### src/rtl/pressed_event_pkg.sv
// Shared constants and helpers for the push-button front end.
package pressed_event_pkg;

    localparam int N_CH_DEF        = 4;
    localparam int ACT_LOW_DEF     = 0;
    localparam int DEB_CYCLES_DEF  = 4;
    localparam int HOLD_CYCLES_DEF = 16;
    localparam int RST_CH_DEF      = 0;
    localparam int RST_PULSE_DEF   = 8;

    localparam logic RG_IDLE   = 1'b0;
    localparam logic RG_ACTIVE = 1'b1;

    function automatic int clog2(input int v);
        int r;
        r = 0;
        while ((1 << r) < v) begin
            r = r + 1;
        end
        return r;
    endfunction

endpackage

### src/rtl/pressed_event_gen_key_chan.sv
// One key channel: synchroniser, polarity fix, debounce,
// hold timer and press/release/long strobes.
module key_chan
    import pressed_event_pkg::*;
#(
    parameter int ACT_LOW     = ACT_LOW_DEF,
    parameter int DEB_CYCLES  = DEB_CYCLES_DEF,
    parameter int HOLD_CYCLES = HOLD_CYCLES_DEF
) (
    input  logic clk_out,
    input  logic reset_n,
    input  logic in_trig,
    output logic key_level,
    output logic key_press,
    output logic key_release,
    output logic key_long
);

    localparam int CW = clog2(DEB_CYCLES + 1);
    localparam int HW = clog2(HOLD_CYCLES + 1);
    localparam logic [CW-1:0] CNT_LAST  = CW'(DEB_CYCLES - 1);
    localparam logic [HW-1:0] HOLD_LAST = HW'(HOLD_CYCLES - 1);
    localparam logic POL = (ACT_LOW != 0);

    logic sync1_q, sync2_q;
    logic level_q, level_d;
    logic press_q, press_d;
    logic release_q, release_d;
    logic long_q, long_d;
    logic fired_q, fired_d;
    logic [CW-1:0] cnt_q, cnt_d;
    logic [HW-1:0] hcnt_q, hcnt_d;
    logic s;
    logic toggle;

    assign s      = sync2_q ^ POL;
    assign toggle = (s != level_q) && (cnt_q == CNT_LAST);

    always_comb begin
        cnt_d     = cnt_q;
        level_d   = level_q;
        hcnt_d    = hcnt_q;
        fired_d   = fired_q;
        long_d    = 1'b0;
        press_d   = toggle & ~level_q;
        release_d = toggle & level_q;

        if (s == level_q) begin
            cnt_d = '0;
        end else if (toggle) begin
            cnt_d   = '0;
            level_d = ~level_q;
        end else begin
            cnt_d = cnt_q + 1'b1;
        end

        // a release on this edge wins over a would-be long strobe
        if (press_d) begin
            hcnt_d = '0;
        end else if (release_d) begin
            hcnt_d  = '0;
            fired_d = 1'b0;
        end else if (level_q && !fired_q) begin
            hcnt_d = hcnt_q + 1'b1;
            if (hcnt_q == HOLD_LAST) begin
                long_d  = 1'b1;
                fired_d = 1'b1;
            end
        end
    end

    always_ff @(posedge clk_out or negedge reset_n) begin
        if (!reset_n) begin
            sync1_q   <= 1'b0;
            sync2_q   <= 1'b0;
            level_q   <= 1'b0;
            press_q   <= 1'b0;
            release_q <= 1'b0;
            long_q    <= 1'b0;
            fired_q   <= 1'b0;
            cnt_q     <= '0;
            hcnt_q    <= '0;
        end else begin
            sync1_q   <= in_trig;
            sync2_q   <= sync1_q;
            level_q   <= level_d;
            press_q   <= press_d;
            release_q <= release_d;
            long_q    <= long_d;
            fired_q   <= fired_d;
            cnt_q     <= cnt_d;
            hcnt_q    <= hcnt_d;
        end
    end

    assign key_level   = level_q;
    assign key_press   = press_q;
    assign key_release = release_q;
    assign key_long    = long_q;

endmodule

### src/rtl/pressed_event_gen.sv
// Multi-channel push-button front end with a stretched
// system reset driven by block reset or a long press.
module pressed_event_gen
    import pressed_event_pkg::*;
#(
    parameter int N_CH        = N_CH_DEF,
    parameter int ACT_LOW     = ACT_LOW_DEF,
    parameter int DEB_CYCLES  = DEB_CYCLES_DEF,
    parameter int HOLD_CYCLES = HOLD_CYCLES_DEF,
    parameter int RST_CH      = RST_CH_DEF,
    parameter int RST_PULSE   = RST_PULSE_DEF
) (
    input  logic            clk_out,
    input  logic            reset_n,
    input  logic [N_CH-1:0] in_trig,
    output logic [N_CH-1:0] key_level,
    output logic [N_CH-1:0] key_press,
    output logic [N_CH-1:0] key_release,
    output logic [N_CH-1:0] key_long,
    output logic            sys_rst_n
);

    localparam int RW = clog2(RST_PULSE + 1);
    localparam logic [RW-1:0] PULSE = RW'(RST_PULSE);

    for (genvar g = 0; g < N_CH; g++) begin : g_ch
        key_chan #(
            .ACT_LOW    (ACT_LOW),
            .DEB_CYCLES (DEB_CYCLES),
            .HOLD_CYCLES(HOLD_CYCLES)
        ) u_chan (
            .clk_out    (clk_out),
            .reset_n    (reset_n),
            .in_trig    (in_trig[g]),
            .key_level  (key_level[g]),
            .key_press  (key_press[g]),
            .key_release(key_release[g]),
            .key_long   (key_long[g])
        );
    end

    logic          state_q, state_d;
    logic [RW-1:0] rcnt_q, rcnt_d;
    logic          srst_q, srst_d;

    always_comb begin
        state_d = state_q;
        rcnt_d  = rcnt_q;
        srst_d  = srst_q;
        case (state_q)
            RG_IDLE: begin
                if (key_long[RST_CH]) begin
                    state_d = RG_ACTIVE;
                    rcnt_d  = PULSE;
                    srst_d  = 1'b0;
                end
            end
            RG_ACTIVE: begin
                // a long press while active stretches the pulse
                if (key_long[RST_CH]) begin
                    rcnt_d = PULSE;
                end else begin
                    rcnt_d = rcnt_q - 1'b1;
                    if (rcnt_q == RW'(1)) begin
                        srst_d  = 1'b1;
                        state_d = RG_IDLE;
                    end
                end
            end
        endcase
    end

    always_ff @(posedge clk_out or negedge reset_n) begin
        if (!reset_n) begin
            state_q <= RG_ACTIVE;
            rcnt_q  <= PULSE;
            srst_q  <= 1'b0;
        end else begin
            state_q <= state_d;
            rcnt_q  <= rcnt_d;
            srst_q  <= srst_d;
        end
    end

    assign sys_rst_n = srst_q;

endmodule

### config.mk
export PLATFORM = asap7
export DESIGN_NAME = pressed_event_gen
export DESIGN_NICKNAME = d
export VERILOG_FILES = /design/src/rtl/pressed_event_pkg.sv /design/src/rtl/pressed_event_gen_key_chan.sv /design/src/rtl/pressed_event_gen.sv
export SDC_FILE = /design/constraint.sdc
export NUM_CORES = 1
export LEC_CHECK = 0
export BUFFER_PORTS_ARGS = -buffer_cell BUFx2_ASAP7_75t_R
export CORE_MARGIN = 1
export CORE_UTILIZATION = 60
export CORNER = BC
export DETAILED_ROUTE_END_ITERATION = 8
export PLACE_DENSITY = 0.92
export REMOVE_ABC_BUFFERS = 1
export SLEW_MARGIN = 40
export SYNTH_ARGS = -nofsm -noshare
export SYNTH_HDL_FRONTEND = slang
export SYNTH_SLANG_ARGS = --single-unit
### constraint.sdc
# times in ps, capacitances in fF
create_clock -name clk_out -period 230 [get_ports clk_out]
set_clock_uncertainty 5 [all_clocks]
set_input_delay 46 -clock clk_out [delete_from_list [all_inputs] [get_ports clk_out]]
set_output_delay 46 -clock clk_out [all_outputs]
set_load 0.5 [all_outputs]
Word-level counts from Yosys, hierarchy flattened
Cells that the tools add are included.
Widths: inputs -> output; s select.
{"block": "word_totals", "register_bits": 66, "input_bits": 6, "out_inout_bits": 17, "wordCells": 181}
{"block": "classes", "n_addsub": 9, "eq_ne": 20, "muxes": 59, "bitwise_logic": 21, "n_reduce_logical": 33}
{"cell": "$mux 5", "count": 12}
{"cell": "$mux 1", "count": 34}
{"cell": "$mux 3", "count": 8}
{"cell": "$add 5x1->5 const B", "count": 4}
{"cell": "$eq 5x4->1 const B", "count": 4}
{"cell": "$reduce_bool 2->1", "count": 8}
{"cell": "$reduce_and 3->1", "count": 5}
{"cell": "$not 1->1", "count": 13}
{"cell": "$add 3x1->3 const B", "count": 4}
{"cell": "$eq 3x2->1 const B", "count": 4}
{"cell": "$reduce_bool 3->1", "count": 4}
{"cell": "$and 1x1->1", "count": 8}
{"cell": "$logic_and 1x1->1", "count": 8}
{"cell": "$mux 4", "count": 2}
{"cell": "$pmux 4 s2", "count": 1}
{"cell": "$reduce_and 2->1", "count": 4}
{"cell": "$eq 1x1->1", "count": 4}
{"cell": "$eq 4x1->1 const B", "count": 1}
{"cell": "$logic_not 1->1", "count": 4}
{"cell": "$ne 1x1->1", "count": 4}
{"cell": "$ne 2x1->1 const B", "count": 2}
{"cell": "$pmux 1 s2", "count": 2}
{"cell": "$sub 4x1->4 const B", "count": 1}
{"cell": "$ne 2x2->1 const B", "count": 1}

Depth between registers and ports, before layout
Gate-level depths: netlist (run 1).
{"block": "logic_depth", "word_depth": 5, "mapped_depth": 5, "mapped_depth_nobuf": 4}

By module
A second synthesis (run 1) with hierarchy kept.
{"block": "hier_totals", "hier_cells": 239, "hier_area_um2": 41.363}
{"module": "key_chan (g_ch[1].u_chan ...)", "n_inst": 3, "cells_each": 51, "area_each_um2": 9.083}
{"module": "key_chan (g_ch[0].u_chan)", "n_inst": 1, "cells_each": 55, "area_each_um2": 9.637}
{"module": "pressed_event_gen", "n_inst": 1, "cells_each": 31, "area_each_um2": 4.476}

Least setup slack after synthesis (run 1)
Ideal clock, no wire load.
{"block": "synth_path", "path_kind": "register to register", "from": "reg g_ch[2].u_chan.level_q", "to": "reg g_ch[2].u_chan.hcnt_q[4]", "setup_time_ps": 15.8, "t_arrival_ps": 142.1, "t_required_ps": 209.2, "path_slack_ps": 67.2, "path_stages_with_launch": 4, "path_buffers": 0, "synth_period_minus_slack_ps": 162.8, "cell_sequence": "DFFASRHQNx1 > OR5x1 > OR3x2 > AOI22x1"}
{"block": "synth_between", "elab_chain_cells": 5, "word_cells_on_any_way": 9, "cone_classes": "eq/ne (1); mux (2); bitwise (3); reduce/logical (3)"}
{"element": "from (decl)", "line": "pressed_event_gen_key_chan.sv:26", "rtl": "logic level_q, level_d;"}
{"element": "from (signal assigned)", "line": "pressed_event_gen_key_chan.sv:86", "rtl": "level_q <= level_d;"}
{"element": "$ne 1x1->1", "line": "pressed_event_gen_key_chan.sv:37", "rtl": "assign toggle = (s != level_q) && (cnt_q == CNT_LAST);"}
{"element": "$logic_and 1x1->1", "line": "pressed_event_gen_key_chan.sv:37"}
{"element": "$and 1x1->1", "line": "pressed_event_gen_key_chan.sv:46", "rtl": "release_d = toggle & level_q;"}
{"element": "$mux 5", "line": "pressed_event_gen_key_chan.sv:60", "rtl": "end else if (release_d) begin"}
{"element": "$mux 5", "line": "pressed_event_gen_key_chan.sv:58", "rtl": "if (press_d) begin"}
{"element": "to (signal assigned)", "line": "pressed_event_gen_key_chan.sv:92", "rtl": "hcnt_q <= hcnt_d;"}
{"element": "to (decl)", "line": "pressed_event_gen_key_chan.sv:32", "rtl": "logic [HW-1:0] hcnt_q, hcnt_d;"}
Several ways; a longest one is shown, not always the timed one.
A chain may end at the register's enable or synchronous reset.

Worst setup path in the final report (run 1)
{"block": "layout_path", "from": "reg g_ch[2].u_chan.level_q", "to": "out key_level[2]"}
{"element": "to (decl)", "line": "pressed_event_gen.sv:16", "rtl": "output logic [N_CH-1:0] key_level,"}
No word-level cell between the ends.

==> results.cfg, run 1 <==
[status]
status = complete, no violations

[clock_network]
cts_buffers = 9
cts_hold_buf = 4
cts_buffer_depth = 2
cts_resized = 0
cts.sinks = 66
cts_tree = built
post-cts-setup-buffers = 0
clkLatencyLatePin_ps = 44
cts_root_buf = BUFx2
path_clk_slew_ps = 23
cts_max_level = 3

[floorplan]
fp.dieArea_um2 = 107.0
die_w_um = 10.34
boundaryPins = 23
coreArea_um2 = 67.36
die_y_um = 10.34
start_util = 0.6199
rows = 30

[sta]
finalCritPeriodShare = 0.8375
tns_ps = 0
setup_viol = 0
slew_violations = 0
tightest_slew_ps = 63.58
hold_violations = 0
relSlewSlack = 0.8013
max_freq_mhz = 5191
rsz0062_at_grt = no
fin_crit_ps = 192.6
final.setup.worst_slack_ps = 37.37

[power_and_ir_drop]
pwr-share-clk = 0.175
fin_total_pwr_w = 0.001628
ir_worst_vdd_uv = 6828
switching_power_w = 0.0005599
p_int_w = 0.001068
p_sw_frac = 0.3439
combPwrFrac = 0.365
powerDensity_mw_per_mm2 = 33550
pwr-share-seq = 0.460
p_leak_nw = 21.25

[setup_path]
crit_required_ps = 179
cp_max_fo = 7
critical_path_arrival_ps = 142
critPathKind = reg2out
crit_path_end_kind = primary output
crit_path_start_kind = flop

[global_route]
grt_max_degree = 29
globalRoutem3Util = 0.1294
m4_usage = 0.02058
gr-total-overflow = 0
use_m2 = 0.1443
gr-usage-all-layers = 0.06608
grt_pass1_wl_um = 931
grt_pass1_vias = 2234
grt_busiest_layer = M2

[synth]
syn_area_um2 = 41.76
ys_seq_area_frac = 0.5992
ys_ff_latch = 66
synth_cells = 252
yosysUniqueCellTypes = 27
avgSynthCellArea_um2 = 0.1657
synth_warnings = 1

[detailed_routing]
routed_via_density = 5.885
drt_iter0_markers = 39
dr.pass1.iters = 4
drc_errors = 0
dr_total_vias = 2360
wire_per_inst_um = 1.332
final_antenna_net_count = 0
wl_um = 534

[placement]
dp_hpwl_um = 394
post-place-ws_ps = 62.10
port_buffers = 22
place.gp.congestion = 0.5755
placed_cell_area_um2 = 46.64

[final_layout]
fin_util = 0.7203
layout_common_cells = DFFASRHQNx1, TIEHIx1, BUFx2
num_antenna_cells = 0
syn_to_final_growth_pct = 16.20
final_area_um2 = 48.52
final_nets = 343
drive_gt1_frac = 0.2727

[hold_path]
holdCritPathClass = in2reg

[job]
drv_cap = 0
==> registers in the layout (all words and copies together) (netlist names) <==
name                     cells
g_ch.u_chan.key_press        4
g_ch.u_chan.sync1_q          4
g_ch.u_chan.key_release      4
g_ch.u_chan.hcnt_q          20
g_ch.u_chan.key_level        4
sys_rst_n                    1
rcnt_q                       4
state_q                      1
g_ch.u_chan.key_long         4
g_ch.u_chan.s                4
g_ch.u_chan.fired_q          4
g_ch.u_chan.cnt_q           12
==> power by group through the flow <==
| stage | sequential, W | clock [W] | combinational, W |
|---|---|---|---|
| floorplan | 0.000744 | 0 | 0.000518 |
| global placement | 0.000756 | 0 | 0.000580 |
| detailed placement | 0.000761 | 0 | 0.000589 |
| CTS | 0.000749 | 0.000289 | 0.000592 |
| global route | 0.000759 | 0.000300 | 0.000620 |
| finish | 0.000749 | 0.000285 | 0.000594 |
==> synth_stat cells <==
| cell | instances | area share |
|---|---|---|
| AND2x2 | 16 | 0.034 |
| AND3x1 | 21 | 0.044 |
| AND4x1 | 3 | 0.0073 |
| AO21x1 | 3 | 0.0063 |
| AOI21x1 | 6 | 0.017 |
| AOI22x1 | 3 | 0.010 |
| BUFx2 | 18 | 0.031 |
| BUFx3 | 2 | 0.0042 |
| DFFASRHQNx1 | 66 | 0.60 |
| INVx1 | 36 | 0.038 |
| INVx2 | 1 | 0.0014 |
| INVx3 | 2 | 0.0035 |
| NAND2x1 | 16 | 0.034 |
| NOR2x1 | 5 | 0.010 |
| NOR3x1 | 4 | 0.015 |
| OA211x2 | 4 | 0.011 |
| OA21x2 | 7 | 0.017 |
| OAI21x1 | 9 | 0.025 |
| OR2x2 | 1 | 0.0021 |
| OR3x1 | 4 | 0.0084 |
| OR3x2 | 3 | 0.0073 |
| OR4x1 | 2 | 0.0049 |
| OR4x2 | 1 | 0.0028 |
| OR5x1 | 4 | 0.011 |
| TIEHIx1 | 1 | 0.0010 |
| XNOR2x2 | 1 | 0.0038 |
| XOR2x2 | 13 | 0.050 |
==> worst max-delay path: stages, from the launching register on <==
cell	delay (ps)
DFFASRHQNx1	61
INVx1	19
BUFx2	17
==> metrics by stage <==
| stage | hold WS, ps | cells |
|---|---|---|
| 2_1_floorplan | 15.21 | 297 |
| 3_3_place_gp | 25.98 | 381 |
| 3_5_place_dp | 26.53 | 381 |
| 4_1_cts | 0.3300 | 400 |
| 5_1_grt | 1.515 | 401 |
| 6_report | 4.842 | 401 |
==> cells by family (layout without fill, tap and decap cells) <==
kind of cell	after synthesis	count (layout)	synth area share
xor+xnor	14	14	0.05377
simple gates	80	80	0.1809
other cells	1	66	0.001047
compound gates	32	32	0.08694
flops	66	66	0.5992
buf+inv	59	83	0.07821
==> routing by layer <==
layer	wire [um]	up-vias	share of wire
M4	43	24	0.081
M5	21	0	0.039
M2	201	1321	0.38
M1	-	897	-
M3	268	118	0.50
M7	0	-	0
M6	0	0	0
==> final timing paths <==
path | startpoint | endpoint | slack (ps) | cells after the start
min in group asynchronous | reset_n | g_ch[1].u_chan.hcnt_q[2] | 11 | 2
max in group asynchronous | reset_n | g_ch[0].u_chan.cnt_q[0] | 143 | 3
worst max-delay path | g_ch[2].u_chan.key_level | key_level[2] | 37 | 2
worst max register to register | g_ch[2].u_chan.key_level | g_ch[2].u_chan.hcnt_q[4] | 56 | 3
worst min register to register | g_ch[2].u_chan.sync1_q | g_ch[2].u_chan.s | 22 | 1
worst min-delay path | in_trig[3] | g_ch[3].u_chan.sync1_q | 5 | 2
==> area by class of cell <==
cell class,instances,area [um2]
Inverter,39,1.779
Fill cell,321,18.84
Tie cell,66,2.887
Sequential cell,66,25.02
Multi-Input combinational cell,126,13.43
Tap cell,60,1.750
Clock inverter,1,0.07290
Timing Repair Buffer,29,2.143
Clock buffer,14,1.443
Note: power is estimated with default switching activity, not from simulation.
==> run 2, diff against run 1 <==
==> constraint.sdc (replaced) <==
# times in ps, capacitances in fF
create_clock -name clk_out -period 200 [get_ports clk_out]
set_clock_uncertainty 5 [all_clocks]
set_input_delay 40 -clock clk_out [delete_from_list [all_inputs] [get_ports clk_out]]
set_output_delay 40 -clock clk_out [all_outputs]
set_load 0.5 [all_outputs]
==> run 2 against run 1 <==
  * Sequential share of layout area fell by 0.45 points
  * Via count rose by 1.7%
  * Power rose by 15%
  * Count of clock-buffer cells in the layout did not move
  * Design area rose by 0.87%
  * Register-to-register slack got worse by 27 ps
  * Hold slack improved by 4.3 ps
  * Setup slack got worse by 24 ps
  * Critical path depth did not move
  * Critical path type unchanged
==> results.cfg, run 2 (same netlist as run 1, synthesis figures left out) <==
[sta]
setup_viol = 0
final.setup.worst_slack_ps = 13.16
hold_violations = 0
tightest_slew_ps = 69.23
tns_ps = 0
relSlewSlack = 0.7837
slew_violations = 0
fin_crit_ps = 186.8
finalCritPeriodShare = 0.9342
max_freq_mhz = 5352
rsz0062_at_grt = no

[global_route]
gr-total-overflow = 0
grt_max_degree = 26
grt_pass1_wl_um = 961
grt_pass1_vias = 2207
gr-usage-all-layers = 0.06980

[final_layout]
syn_to_final_growth_pct = 17.21
reg_top3 = g_ch.u_chan.hcnt_q (20), g_ch.u_chan.cnt_q (12)
regMostFlops = g_ch.u_chan.hcnt_q
layout_common_cells = DFFASRHQNx1, TIEHIx1, BUFx2
largest_reg_flops = 20
multi_input_area_um2 = 13.43
num_antenna_cells = 0
final_nets = 349
drive_gt1_frac = 0.2853
n_fill_cell = 313
fin_util = 0.7266
seq_area_um2 = 25.02

[setup_path]
worstPathCellList = INVx1 > BUFx2
slowest_delay_ps = 63
crit_path_start_kind = flop
crit_path_end_kind = primary output
critical_path_arrival_ps = 142
worstReg2RegStart = g_ch[2].u_chan.fired_q
startpoint = g_ch[0].u_chan.key_long
crit_slowest_cell = DFFASRHQNx1
crit_required_ps = 155
critPathKind = reg2out
cp_max_fo = 7

[hold_path]
holdCritPathClass = in2async

[floorplan]
start_util = 0.6199
die_w_um = 10.34
coreArea_um2 = 67.36
die_y_um = 10.34
fp.dieArea_um2 = 107.0
boundaryPins = 23
rows = 30

[clock_network]
cts_root_buf = BUFx2
cts_buffers = 9
clkLatencyLatePin_ps = 44
path_clk_slew_ps = 23
cts_tree = built
cts.sinks = 66
cts_resized = 0
cts_max_level = 3
cts_buffer_depth = 2
post-cts-setup-buffers = 0

[placement]
post-place-ws_ps = 34.19
port_buffers = 22
dp_hpwl_um = 411.5
place.gp.congestion = 0.5576

[power_and_ir_drop]
powerDensity_mw_per_mm2 = 38400
p_leak_nw = 21.49
fin_total_pwr_w = 0.001880
ir_worst_vdd_uv = 8406

[detailed_routing]
final_antenna_net_count = 0
dr.pass1.iters = 3
dr_total_vias = 2400
wl_um = 570
drc_errors = 0
drt_iter0_markers = 29
wire_per_inst_um = 1.400
routed_via_density = 5.897

[job]
drv_cap = 0

[status]
status = complete, no violations
==> run 2: cell types whose count changed in the layout (fill, tap and decap cells not counted), sizes merged <==
cell  change
BUF       +6
==> run 2: final cells by class <==
class | count | share of cell area
tie cells | 66 | 0.05898
well taps | 60 | 0.03575
repair buffers | 35 | 0.05332
clock inverters | 1 | 0.001787
flip-flops and latches | 66 | 0.5112
inverters | 39 | 0.03634
clock buffers | 14 | 0.02830
multi-input cells | 126 | 0.2744
==> run 2: stage by stage <==
stage	cell area, um2	hold slack, ps	cells
4_1_cts	48.95	8.642	407
3_3_place_gp	46.82	25.99	383
3_5_place_dp	46.82	26.44	383
5_1_grt	48.95	7.390	407
2_1_floorplan	43.11	9.208	297
6_report	48.95	9.165	407
==> run 2: path summary, 6_finish.rpt <==
path	to	slack [ps]	cells after the start
worst max-delay path	key_long[0]	13	2
worst min-delay path	rcnt_q[0]	9	2
worst max register to register	g_ch[2].u_chan.hcnt_q[4]	29	4
worst min register to register	g_ch[2].u_chan.s	23	1
max in group asynchronous	g_ch[0].u_chan.cnt_q[0]	119	3
min in group clk_out	g_ch[3].u_chan.sync1_q	10	3
==> run 2: per-layer routing <==
layer  up-vias  wire [um]  track usage
M1         909          -            -
M2        1324        203       0.1515
M3         147        296       0.1365
M4          20         46      0.02320
M5           0         23      0.03388
M6           0          0            0
M7           -          0            0
==> run 2: critical path, delay by kind of cell, from the launching register on <==
kind     cells  cell delay, ps
buf+inv      2              34
flops        1              63
==> run 2: power breakdown <==
| group | switching, W | internal, W | total, W | leakage [nW] |
|---|---|---|---|---|
| registers | 0.000175 | 0.000675 | 0.000850 | 7.41 |
| logic | 0.000311 | 0.000400 | 0.000712 | 13.0 |
| clock network | 0.000165 | 0.000153 | 0.000318 | 1.08 |
| total | 0.000651 | 0.00123 | 0.00188 | 21.5 |
==> run 2: repair_timing <==
item | CTS | global route
endpoints found under the hold margin | 21 | 0
hold buffers | 9 | 0
setup endpoints to repair | 0 | 0
